--- src/rtl/hazard_fwd_unit.sv ---
// Pipeline hazard unit: EX/MEM store-data bypass selects, load-use and MDU
// scoreboard stall detection, and a saturating stall-cycle counter.
module hazard_fwd_unit #(
    parameter int REG_AW    = 5,
    parameter int MDU_LAT   = 4,
    parameter int LINK_EXCL = 1,
    parameter int CNT_W     = 16
) (
    input  logic              clk,
    input  logic              rstn,
    input  logic [REG_AW-1:0] id_rs,
    input  logic [REG_AW-1:0] id_rt,
    input  logic              id_uses_rs,
    input  logic              id_uses_rt,
    input  logic              id_mdu_op,
    input  logic [REG_AW-1:0] idex_rs,
    input  logic [REG_AW-1:0] idex_rt,
    input  logic [REG_AW-1:0] idex_rd,
    input  logic              idex_regwrite,
    input  logic              idex_memread,
    input  logic              idex_mdu_start,
    input  logic [REG_AW-1:0] exmem_rd,
    input  logic [REG_AW-1:0] exmem_rt,
    input  logic              exmem_regwrite,
    input  logic              exmem_memwrite,
    input  logic [REG_AW-1:0] memwb_rd,
    input  logic              memwb_regwrite,
    input  logic              perf_clr,
    output logic [1:0]        fwd_a,
    output logic [1:0]        fwd_b,
    output logic              fwd_c,
    output logic              stall,
    output logic              mdu_busy,
    output logic [CNT_W-1:0]  stall_cnt
);

    localparam logic [REG_AW-1:0] ZERO_REG = {REG_AW{1'b0}};
    localparam logic [REG_AW-1:0] LINK_REG = REG_AW'(31);
    localparam logic [3:0]        MDU_LOAD = 4'(MDU_LAT);
    localparam logic [CNT_W-1:0]  CNT_MAX  = {CNT_W{1'b1}};

    // Register 0 is hardwired and the jal link register may be excluded.
    function automatic logic fwd_ok(input logic [REG_AW-1:0] r);
        logic ok;
        ok = (r != ZERO_REG);
        if (LINK_EXCL != 0) begin
            ok = ok && (r != LINK_REG);
        end else begin
            ok = ok;
        end
        return ok;
    endfunction

    function automatic logic [1:0] fwd_sel(
        input logic [REG_AW-1:0] src,
        input logic [REG_AW-1:0] mem_rd,
        input logic              mem_we,
        input logic [REG_AW-1:0] wb_rd,
        input logic              wb_we
    );
        logic [1:0] sel;
        if (mem_we && fwd_ok(mem_rd) && (mem_rd == src)) begin
            sel = 2'b10;
        end else if (wb_we && fwd_ok(wb_rd) && (wb_rd == src)) begin
            sel = 2'b01;
        end else begin
            sel = 2'b00;
        end
        return sel;
    endfunction

    logic [3:0]        mdu_cnt_q, mdu_cnt_d;
    logic [REG_AW-1:0] mdu_rd_q, mdu_rd_d;
    logic [CNT_W-1:0]  stall_cnt_q, stall_cnt_d;
    logic              load_use_s;
    logic              mdu_pend_s;
    logic [REG_AW-1:0] mdu_reg_s;
    logic              mdu_hz_s;

    // Same-cycle forwarding selects and stall decision, forced low in reset.
    always_comb begin
        fwd_a      = 2'b00;
        fwd_b      = 2'b00;
        fwd_c      = 1'b0;
        stall      = 1'b0;
        load_use_s = 1'b0;
        mdu_pend_s = 1'b0;
        mdu_reg_s  = ZERO_REG;
        mdu_hz_s   = 1'b0;
        if (rstn) begin
            fwd_a = fwd_sel(idex_rs, exmem_rd, exmem_regwrite, memwb_rd, memwb_regwrite);
            fwd_b = fwd_sel(idex_rt, exmem_rd, exmem_regwrite, memwb_rd, memwb_regwrite);
            fwd_c = exmem_memwrite && memwb_regwrite && fwd_ok(memwb_rd) && (memwb_rd == exmem_rt);
            load_use_s = idex_memread && idex_regwrite && (idex_rd != ZERO_REG) &&
                         ((id_uses_rs && (id_rs == idex_rd)) || (id_uses_rt && (id_rt == idex_rd)));
            // An MDU op entering EX this cycle is already a pending writer.
            mdu_pend_s = (mdu_cnt_q != 4'd0) || idex_mdu_start;
            mdu_reg_s  = idex_mdu_start ? idex_rd : mdu_rd_q;
            mdu_hz_s   = mdu_pend_s &&
                         ((id_uses_rs && (mdu_reg_s != ZERO_REG) && (id_rs == mdu_reg_s)) ||
                          (id_uses_rt && (mdu_reg_s != ZERO_REG) && (id_rt == mdu_reg_s)) ||
                          id_mdu_op);
            stall = load_use_s || mdu_hz_s;
        end else begin
            fwd_a = 2'b00;
            fwd_b = 2'b00;
            fwd_c = 1'b0;
            stall = 1'b0;
        end
    end

    // Next state for the MDU scoreboard and the saturating stall counter.
    always_comb begin
        mdu_cnt_d   = mdu_cnt_q;
        mdu_rd_d    = mdu_rd_q;
        stall_cnt_d = stall_cnt_q;
        if (idex_mdu_start) begin
            mdu_cnt_d = MDU_LOAD;
            mdu_rd_d  = idex_rd;
        end else if (mdu_cnt_q != 4'd0) begin
            mdu_cnt_d = mdu_cnt_q - 4'd1;
        end else begin
            mdu_cnt_d = mdu_cnt_q;
        end
        if (perf_clr) begin
            stall_cnt_d = {CNT_W{1'b0}};
        end else if (stall && (stall_cnt_q != CNT_MAX)) begin
            stall_cnt_d = stall_cnt_q + CNT_W'(1);
        end else begin
            stall_cnt_d = stall_cnt_q;
        end
    end

    // State registers.
    always_ff @(posedge clk or negedge rstn) begin
        if (!rstn) begin
            mdu_cnt_q   <= 4'd0;
            mdu_rd_q    <= ZERO_REG;
            stall_cnt_q <= {CNT_W{1'b0}};
        end else begin
            mdu_cnt_q   <= mdu_cnt_d;
            mdu_rd_q    <= mdu_rd_d;
            stall_cnt_q <= stall_cnt_d;
        end
    end

    assign mdu_busy  = (mdu_cnt_q != 4'd0);
    assign stall_cnt = stall_cnt_q;

endmodule

--- config.mk ---
export PLATFORM = asap7
export DESIGN_NAME = hazard_fwd_unit
export DESIGN_NICKNAME = d
export VERILOG_FILES = /design/src/rtl/hazard_fwd_unit.sv
export SDC_FILE = /design/constraint.sdc
export NUM_CORES = 1
export LEC_CHECK = 0
export ABC_AREA = 1
export ABC_CLOCK_PERIOD_IN_PS = 610
export BUFFER_PORTS_ARGS = -buffer_cell BUFx2_ASAP7_75t_R
export CAP_MARGIN = 30
export CORE_MARGIN = 1
export CORE_UTILIZATION = 40
export CORNER = WC
export DETAILED_ROUTE_END_ITERATION = 7
export PLACE_DENSITY = 0.6
export RECOVER_POWER = 50
export SLEW_MARGIN = 20
export SYNTH_ARGS = -nofsm -noshare
export SYNTH_HDL_FRONTEND = slang
export SYNTH_SLANG_ARGS = --single-unit
--- constraint.sdc ---
# times in ps, capacitances in fF
create_clock -name clk -period 610 [get_ports clk]
set_input_delay 30.5 -clock clk [delete_from_list [all_inputs] [get_ports clk]]
set_output_delay 30.5 -clock clk [all_outputs]
set_load 2 [all_outputs]
==> metrics.md, run 1 <==
| Metric | Value |
|---|---|
| Yosys top cell area share | `between 20% and 30%` |
| Post-DP HPWL | `796 µm` |
| Synthesized area | `between 40 and 50 µm²` |
| Crit-path slowest cell | `DFFASRHQNx1` |
| Crit share post-route | `95.0%` |
| Initial Util | `41.0%` |
| Antenna fix cells | `0` |
| Worst path cell trace | `NOR2x2, INVx1, NAND2x2, NOR2x1, NAND3x1, INVx1, AOI21x1, OAI21x1, AOI21x1, BUFx6f, BUFx2` |
| Mapped Cells | `362` |
| TritonCTS Buffers | `3` |
| Layout Nets | `524` |
| Delay-heaviest family, CP | `buffers and inverters` |
| First-pass GRT wire length | `1.52 mm` |
| Total grt overflow | `0` |
| Buf/Inv on CP | `4` |
| P per Cell Area | `~1700 mW/mm²` |
| FF-to-FF Start | `stall_cnt[3]` |
| Syn Area/Cell | `0.121 µm²` |
| RSZ-0062 raised after global routing | `false` |
| Top Ports | `75` |
| Worst EP required | `580 ps` |
| Yosys warns | `1` |
| Yosys reg bits | `25` |
| Setup-failing EPs final | `0` |
| Core Area | `107 µm²` |
| Final ANT Viol Nets | `0` |
| WS Path Type | `reg -> out` |
| Leading area contributor after synthesis | `DFFASRHQNx1` |
| Final WL | `937 µm` |
| Multi-input logic area | `just over 30 µm²` |
| Max stage delay on crit path | `113 ps` |
| Worst hold margin | `3.13 ps` |
| Highest clock rate | `1730 MHz` |
| Hold Path Class | `in -> async` |
| Share of the yosys chip area belonging to registers | `between 20 and 25%` |
| Buffers added on ports | `74` |
| Setup TNS | `0 ps` |
| FF-to-FF setup slack | `between 60 and 70 ps` |
| Hold Vio Cnt, Final | `0` |
| Num rows | `38` |
| Status | `finished clean` |
| R2r worst-path depth | `11` |
| Register area | `9.48 µm²` |
| Final clock skew | `around 7.5 ps` |
| Cell variety after synth | `33` |
| Die W | `12.5 µm` |
| Arrival time worst endpoint | `549 ps` |
| Root buf cell | `BUFx2` |
| Synth top area cells | `DFFASRHQNx1 (22%), NAND2x1 (11%), OAI21x1 (8.3%), AOI21x1 (8.0%), NOR2x1 (7.6%)` |
| GRT Total Usage | `7.60%` |
| Die height | `~12 µm` |
| Area Growth Syn to Fin | `21.0%` |
| H-tree depth | `1` |
| # fillers | `628` |
| Commonest cells after routing, fill and taps aside | `BUFx2 (91), INVx1 (56), NAND2x1 (53)` |
| Placer Congestion | `0.519` |
| DRC viols | `0` |
| MaxCap Viol Count | `0` |
| Worst VDD drop | `0.661 mV` |
| DP Cell Count | `536` |
| Slew HR | `between 50% and 60%` |
| Initial drt markers | `36` |
| Mean routed wirelength per cell | `1.71 µm` |
| Reg2reg end | `stall_cnt[3]` |
| Clock Sinks | `25` |
| Vias in the first global route | `3,378` |
| Full die area | `around 160 µm²` |
| Worst-path clk slew | `around 68 ps` |
| Clock Latency Late Sink | `76 ps` |
| Fraction of layout cells with a size suffix above 1 | `34.6%` |
| Via density | `6.05` |
| Final Critical Period | `580 ps` |
| Critical path fanouts, max | `8` |
| Worst-margin pin slew | `129 ps` |
| Max-slew violations | `0` |
| Commonest non-fill, non-tap cell in the layout | `BUFx2` |
| Leakage | `0.526 µW` |
| CP Launch Type | `flop` |
| Number of detailed-route iterations in the first pass | `2` |
| Clock tree buffer depth | `2` |
| Worst setup EP type | `output port` |
| Largest net degree at the start of global routing | `17` |
| Cell Count, Final, Fillers Out | `547` |
| Vias | `3,309` |
| CTS tree | `built` |
logic make-up (layout without fill, tap and decap cells):
family | count (synthesis) | count (layout) | synth area share [%]
other | 1 | 25 | 0.0998
AOI/OAI and AO/OA | 76 | 76 | 19.6
xor gates and xnor gates | 37 | 37 | 13.5
buffers and inverters | 68 | 153 | 8.28
and+or+nand+nor | 155 | 155 | 36.8
DFF | 25 | 25 | 21.6
cells in the mapped netlist:
master	n
AOI22x1	1
NAND2x2	6
BUFx2	4
OA21x2	4
AND3x1	9
AND2x2	9
OAI21x1	31
OR2x2	2
BUFx3	1
NAND3x2	2
NOR2x2	1
OA211x2	2
NOR3x1	4
OR2x6	1
OR5x1	5
NOR3x2	1
AND4x1	2
INVx1	56
NAND2x1	53
AO21x1	8
XOR2x2	19
INVx3	1
BUFx12f	1
DFFASRHQNx1	25
INVx2	3
XNOR2x2	18
AND5x1	7
TIEHIx1	1
AOI21x1	30
NAND3x1	11
OR3x1	4
NOR2x1	38
BUFx6f	2
registers in the layout, indices dropped and copies added (netlist names):
| name | cells |
|---|---|
| stall_cnt | 16 |
| mdu_rd_q | 5 |
| mdu_cnt_q | 4 |
metrics by stage:
| stage | utilization [%] | instance area [µm²] | worst slack [ps] | total power [µW] |
|---|---|---|---|---|
| after floorplan | - | 44.9 | 66.8 | 63.9 |
| after global placement | 48.8 | 52.2 | 61.2 | 75.4 |
| after detailed placement | 48.8 | 52.2 | 50.8 | 75.7 |
| after CTS | 49.4 | 52.8 | 5.51 | 92.8 |
| after global routing | 49.6 | 53.0 | 3.32 | 96.8 |
| final | 49.6 | 53.0 | 30.3 | 92.8 |
layout make-up:
class	instances	share of cell area, %
timing repair buffer	89	12.4
multi-input combinational	268	57.8
inverter	60	5.09
clock buffer	4	0.550
tap	76	4.18
sequential	25	17.9
tie	25	2.06
what timing repair did:
| action | 4_1_cts | 5_1_grt |
|---|---|---|
| hold buffers | 3 | 0 |
| hold endpoints to repair | 12 | 0 |
| setup endpoints to repair | 1 | 1 |
| gates resized for setup | 2 | 3 |
| setup buffers | 1 | 3 |
tightest hold or removal path: cells and delay by family:
| family | cells | cell delay [ps] |
|---|---|---|
| buffers and inverters | 3 | 102 |
report_power, final:
group,switching (µW),internal (µW),leakage [µW]
Combinational,26.3,21.4,0.473
Sequential,1.49,26.1,0.0497
Clock,11.8,5.23,0.00377
Total,39.6,52.6,0.526
metal layers:
metal,up-vias,routed length (µm),GRT usage (%),share of wire [%]
M1,1356,-,-,-
M2,1761,355,16.9,38
M3,144,476,16.2,51
M4,48,60,1.34,6.4
M5,0,45,2.36,4.8
M6,0,0,0,0
M7,-,0,0,0
worst max path at each step:
stage	endpoint	cells past startpoint	from	slack, ps
2_1_floorplan	stall_cnt[10]	9	stall_cnt[0]	67
3_3_place_gp	stall_cnt[4]	13	idex_mdu_start	61
3_5_place_dp	stall_cnt[3]	13	idex_mdu_start	51
4_1_cts	stall	11	mdu_rd_q[4]	6
5_1_grt	stall	11	mdu_rd_q[4]	3
6_report	stall	11	mdu_rd_q[2]	30
Power figures use the tool's default switching activity.
==> run 2, diff against run 1 <==
==> constraint.sdc (replaced) <==
# times in ps, capacitances in fF
create_clock -name clk -period 610 [get_ports clk]
set_input_delay 61 -clock clk [delete_from_list [all_inputs] [get_ports clk]]
set_output_delay 61 -clock clk [all_outputs]
set_load 2 [all_outputs]
==> run 2 against run 1 <==
  * Cell count up 0.18%
  * Largest cell class unchanged
  * Final area up 0.22%
  * Clock skew grew 4.5 ps
  * Maximum frequency decreased by 0.34%
  * Core utilization grew 0.11 points
  * Critical path type unchanged
  * Total power is 0.69% higher
  * Via count is 0.70% higher
  * Sequential power about the same
  * Critical endpoint unchanged
  * Global-route usage is 0.18 points lower
  * Sequential cell count did not move
  * Worst setup slack lost 2.0 ps
==> metrics.md, run 2 (synthesis results as in run 1) <==
| Metric | Value |
|---|---|
| Num rows | `38` |
| CTS tree | `built` |
| Worst path cell trace | `NOR2x1, INVx2, NAND2x2, NOR2x1, NAND3x1, INVx1, AOI21x1, OAI21x1, AOI21x1, BUFx6f, BUFx2` |
| Largest net degree at the start of global routing | `26` |
| Multi-input logic area | `about 31 µm²` |
| Top Ports | `between 70 and 80` |
| Worst EP required | `549 ps` |
| Vias | `3,332` |
| Max reg flops | `16` |
| Final ANT Viol Nets | `0` |
| Crit-path slowest cell | `DFFASRHQNx1` |
| M4 Routed Length | `51 µm` |
| Highest clock rate | `1720 MHz` |
| Routed M2 length | `361 µm` |
| Commonest non-fill, non-tap cell in the layout | `BUFx2` |
| Hold Vio Cnt, Final | `0` |
| Clock tree buffer depth | `2` |
| Die W | `12.5 µm` |
| First-pass GRT wire length | `approximately 1.5 mm` |
| P per Cell Area | `1760 mW/mm²` |
| Core Area | `107 µm²` |
| Area Growth Syn to Fin | `21.3%` |
| RSZ-0062 raised after global routing | `false` |
| Clock Latency Late Sink | `80 ps` |
| Mean routed wirelength per cell | `between 1.5 and 2 µm` |
| Hold Path Class | `in -> reg` |
| Buffers added on ports | `74` |
| M3 wire length | `479 µm` |
| DRC viols | `0` |
| Vias in the first global route | `~3,400` |
| Slew HR | `45.7%` |
| Final Critical Period | `582 ps` |
| Worst VDD drop | `0.663 mV` |
| Number of detailed-route iterations in the first pass | `2` |
| Final core utilization | `49.7%` |
| Root buf cell | `BUFx2` |
| Worst setup EP type | `output port` |
| Placed cell areas | `52.2 µm²` |
| FF-to-FF setup slack | `59 ps` |
| # fillers | `598` |
| Initial Util | `41.0%` |
| Critical path fanouts, max | `4` |
| Die height | `12.5 µm` |
| Layout Nets | `around 530` |
| Commonest cells after routing, fill and taps aside | `BUFx2 (91), INVx1 (54), NAND2x1 (53)` |
| TritonCTS Buffers | `3` |
| Final WL | `932 µm` |
| Full die area | `155 µm²` |
| Worst setup margin | `28.3 ps` |
| GRT Total Usage | `7.43%` |
| Post-layout total power | `~93 µW` |
| Buf/Inv on CP | `4` |
| Design area | `approximately 53 µm²` |
| Placer Congestion | `roughly 0.5` |
| Max stage delay on crit path | `125 ps` |
| Antenna fix cells | `0` |
| Post-Place Setup Slack | `between 15 and 20 ps` |
| CP Launch Type | `flop` |
| Fraction of layout cells with a size suffix above 1 | `between 30% and 40%` |
| Worst-path clk slew | `78 ps` |
| Initial drt markers | `24` |
| Crit share post-route | `a little over nine tenths` |
| WS Path Type | `reg -> out` |
| Final clock skew | `12.0 ps` |
| Leakage | `0.531 µW` |
| Delay-heaviest family, CP | `flip-flops` |
| Status | `finished clean` |
| Max-slew violations | `0` |
| H-tree depth | `1` |
| Post-DP HPWL | `799 µm` |
| Via density | `6.08` |
| Setup-failing EPs final | `0` |
| Arrival time worst endpoint | `roughly 520 ps` |
| Clock Sinks | `25` |
| MaxCap Viol Count | `0` |
| Worst-margin pin slew | `174 ps` |
| Total grt overflow | `0` |
| Setup TNS | `0 ps` |
| Register area | `9.48 µm²` |
-- run 2: changes by cell type in the layout (fill, tap and decap cells not counted) --
cell / previous run / this run
INVx2: 3 / 5
BUFx3: 1 / 0
NOR2x1: 37 / 38
INVx4: 0 / 1
INVx1: 56 / 54
NOR2x2: 2 / 1
BUFx6f: 1 / 2
-- run 2: final timing paths --
path | from | endpoint | cells after the start
hold / removal | perf_clr | stall_cnt[12] | 2
setup / recovery | mdu_rd_q[3] | stall | 11
setup reg to reg | stall_cnt[3] | stall_cnt[12] | 11
min in group asynchronous | rstn | mdu_rd_q[0] | 3
hold reg to reg | mdu_cnt_q[3] | mdu_cnt_q[3] | 2
max in group asynchronous | rstn | stall_cnt[4] | 3
-- run 2: metal layers --
metal	up-vias	part of all wire, %	GRT usage (%)
M1	1359	-	-
M2	1810	39	16.3
M3	115	51	16.3
M4	48	5.5	1.31
M5	0	4.3	1.98
M6	0	0	0
M7	-	0	0
-- run 2: repair_timing --
item / CTS / global route
gates resized for setup: 5 / 1
hold buffers: 2 / 0
setup buffers: 1 / 5
setup endpoints to repair: 1 / 1
endpoints found under the hold margin: 1 / 0
-- run 2: where the power goes --
part / leakage (µW) / switching [µW] / total [µW] / internal [µW]
sequential: 0.0497 / 1.44 / 27.6 / 26.1
clock: 0.00424 / 12.7 / 17.5 / 4.74
combinational: 0.477 / 26.4 / 48.4 / 21.5
total: 0.531 / 40.6 / 93.4 / 52.3
-- run 2: layout make-up --
cell class              count  share of cell area [%]
clock buffers               3                   0.412
clock inverters             1                   0.165
inverters                  60                    5.13
multi-input cells         268                    57.6
flip-flops and latches     25                    17.8
well taps                  76                    4.17
tie cells                  25                    2.06
repair buffers             90                    12.6
-- run 2: worst reg2reg max path, stage by stage, from the launching register on --
cell         delay, ps
DFFASRHQNx1        122
INVx3               28
NAND3x1             29
NOR2x1              37
NAND3x2             44
NOR3x2              41
NAND3x2             45
NOR2x1              38
NAND2x2             31
BUFx2               62
NAND3x1             29
AOI21x1             20
-- run 2: per-stage QoR --
step	hold slack, ps	cells
CTS	16.7	543
global route	15.2	548
detailed placement	62.6	536
global placement	62.5	536
finish	18.0	548
floorplan	32.8	386
==> run 3, diff against run 2 <==
GPL_TIMING_DRIVEN = 0   (was default)
==> run 3 against run 2 <==
  * Global-route usage down 0.11 points
  * Wire length down 3.1%
  * Clock skew down 5.0 ps
  * Critical path type is now reg -> reg
  * Highest routed layer unchanged
==> metrics.md, run 3 (synthesis results as in run 1) <==
| Metric | Value |
|---|---|
| Status | `finished clean` |
| DP Cell Count | `533` |
| Core Area | `around 110 µm²` |
| Worst hold margin | `10.5 ps` |
| Max stage delay on crit path | `approximately 120 ps` |
| TritonCTS Buffers | `3` |
| RSZ-0062 raised after global routing | `false` |
| Die W | `12.5 µm` |
| Number of detailed-route iterations in the first pass | `3` |
| Slew HR | `between 30% and 40%` |
| Clock Sinks | `25` |
| Num rows | `38` |
| Hold Path Class | `in -> async` |
| Arrival time worst endpoint | `630 ps` |
| Critical path fanouts, max | `8` |
| First-pass GRT wire length | `1.47 mm` |
| Highest clock rate | `1730 MHz` |
| Mean routed wirelength per cell | `approximately 1.7 µm` |
| Via density | `6.11` |
| Buffers added on ports | `71` |
| Final ANT Viol Nets | `0` |
| Area Growth Syn to Fin | `21.2%` |
| Max reg flops | `16` |
| Leakage | `roughly 0.53 µW` |
| Final clock skew | `7.01 ps` |
| Max-slew violations | `0` |
| Design area | `53.1 µm²` |
| # fillers | `around 630` |
| Initial drt markers | `31` |
| Placed cell areas | `52.3 µm²` |
| FF-to-FF setup slack | `31 ps` |
| Largest net degree at the start of global routing | `32` |
| Final Critical Period | `579 ps` |
| Hold Vio Cnt, Final | `0` |
| Worst path cell trace | `NOR2x2, INVx1, NAND2x2, NOR2x1, NAND3x1, INVx1, AOI21x1, OAI21x1, AOI21x1, BUFx6f, BUFx2, NAND2x1, AND2x2, NOR2x1` |
| Top Ports | `75` |
| Worst-path clk slew | `66 ps` |
| Worst VDD drop | `0.902 mV` |
| Placer Congestion | `0.509` |
| Vias | `between 3,000 and 4,000` |
| Commonest cells after routing, fill and taps aside | `BUFx2 (82), INVx1 (54), NAND2x1 (53)` |
| Fraction of layout cells with a size suffix above 1 | `34.3%` |
| Worst-margin pin slew | `211 ps` |
| Vias in the first global route | `3,282` |
| Antenna fix cells | `0` |
| Clock Latency Late Sink | `~76 ps` |
| Full die area | `155 µm²` |
| DRC viols | `0` |
| Commonest non-fill, non-tap cell in the layout | `BUFx2` |
| WS Path Type | `reg -> reg` |
| CP Launch Type | `flop` |
| Root buf cell | `BUFx2` |
| Total grt overflow | `0` |
| Final WL | `903 µm` |
| Initial Util | `41.0%` |
| Crit-path slowest cell | `DFFASRHQNx1` |
| Die height | `12.5 µm` |
| GRT Total Usage | `7.32%` |
| Final core utilization | `49.7%` |
| CTS tree | `built` |
| H-tree depth | `1` |
| Post-DP HPWL | `762 µm` |
| Setup TNS | `0 ps` |
| Worst EP required | `661 ps` |
| P per Cell Area | `1750 mW/mm²` |
| Cell Count, Final, Fillers Out | `542` |
| Crit share post-route | `between 90% and 100%` |
| MaxCap Viol Count | `0` |
| Clock tree buffer depth | `2` |
| Setup-failing EPs final | `0` |
| Worst setup EP type | `flop` |
| Layout Nets | `519` |
## run 3: per-stage QoR
stage | power, µW | worst slack (ps)
4_1_cts | 93.6 | 1.80
5_1_grt | 97.9 | 0.721
3_5_place_dp | 76.0 | 3.33
3_3_place_gp | 75.8 | 4.53
6_report | 92.9 | 30.6
2_1_floorplan | 63.9 | 66.8
## run 3: timing repair
action,4_1_cts,5_1_grt
endpoints found under the setup margin,6,8
resized for setup,2,1
hold buffers,0,0
pin swaps,1,2
setup buffers,1,4
## run 3: worst paths after layout
| kind | start | cells past startpoint | endpoint |
|---|---|---|---|
| setup / recovery | mdu_rd_q[2] | 14 | stall_cnt[0] |
| hold / removal | rstn | 1 | stall_cnt[10] |
| setup reg to reg | mdu_rd_q[2] | 14 | stall_cnt[0] |
| hold reg to reg | mdu_cnt_q[3] | 2 | mdu_cnt_q[3] |
| max in group asynchronous | rstn | 1 | mdu_rd_q[4] |
| min in group clk | perf_clr | 4 | stall_cnt[0] |
## run 3: where the power goes
group / internal [µW] / switching [µW] / leakage, µW / total (µW)
Sequential: 26.1 / 1.66 / 0.0497 / 27.8
Combinational: 21.8 / 26.1 / 0.479 / 48.4
Clock: 5.22 / 11.6 / 0.00377 / 16.8
## run 3: routing by layer
layer / wire (µm) / track usage, %
M2: 339 / 16.0
M3: 458 / 15.6
M4: 57 / 1.62
M5: 48 / 2.38
M6: 0 / 0
M7: 0 / 0
## run 3: cell type report
cell class	count	area, µm²	area share (%)
timing repair buffer	76	5.69	10.7
multi-input combinational	268	30.7	57.8
buffer	8	0.933	1.76
sequential	25	9.48	17.8
inverter	60	2.73	5.13
clock buffer	4	0.292	0.549
tap	76	2.22	4.17
tie	25	1.09	2.06
## run 3: critical path: cells and delay by family, from the launching register on
kind	cells	cell delay, ps
AO/OA/AOI/OAI	3	70
AND/OR/NAND/NOR	7	218
buffers and inverters	4	147
flip-flops	1	115
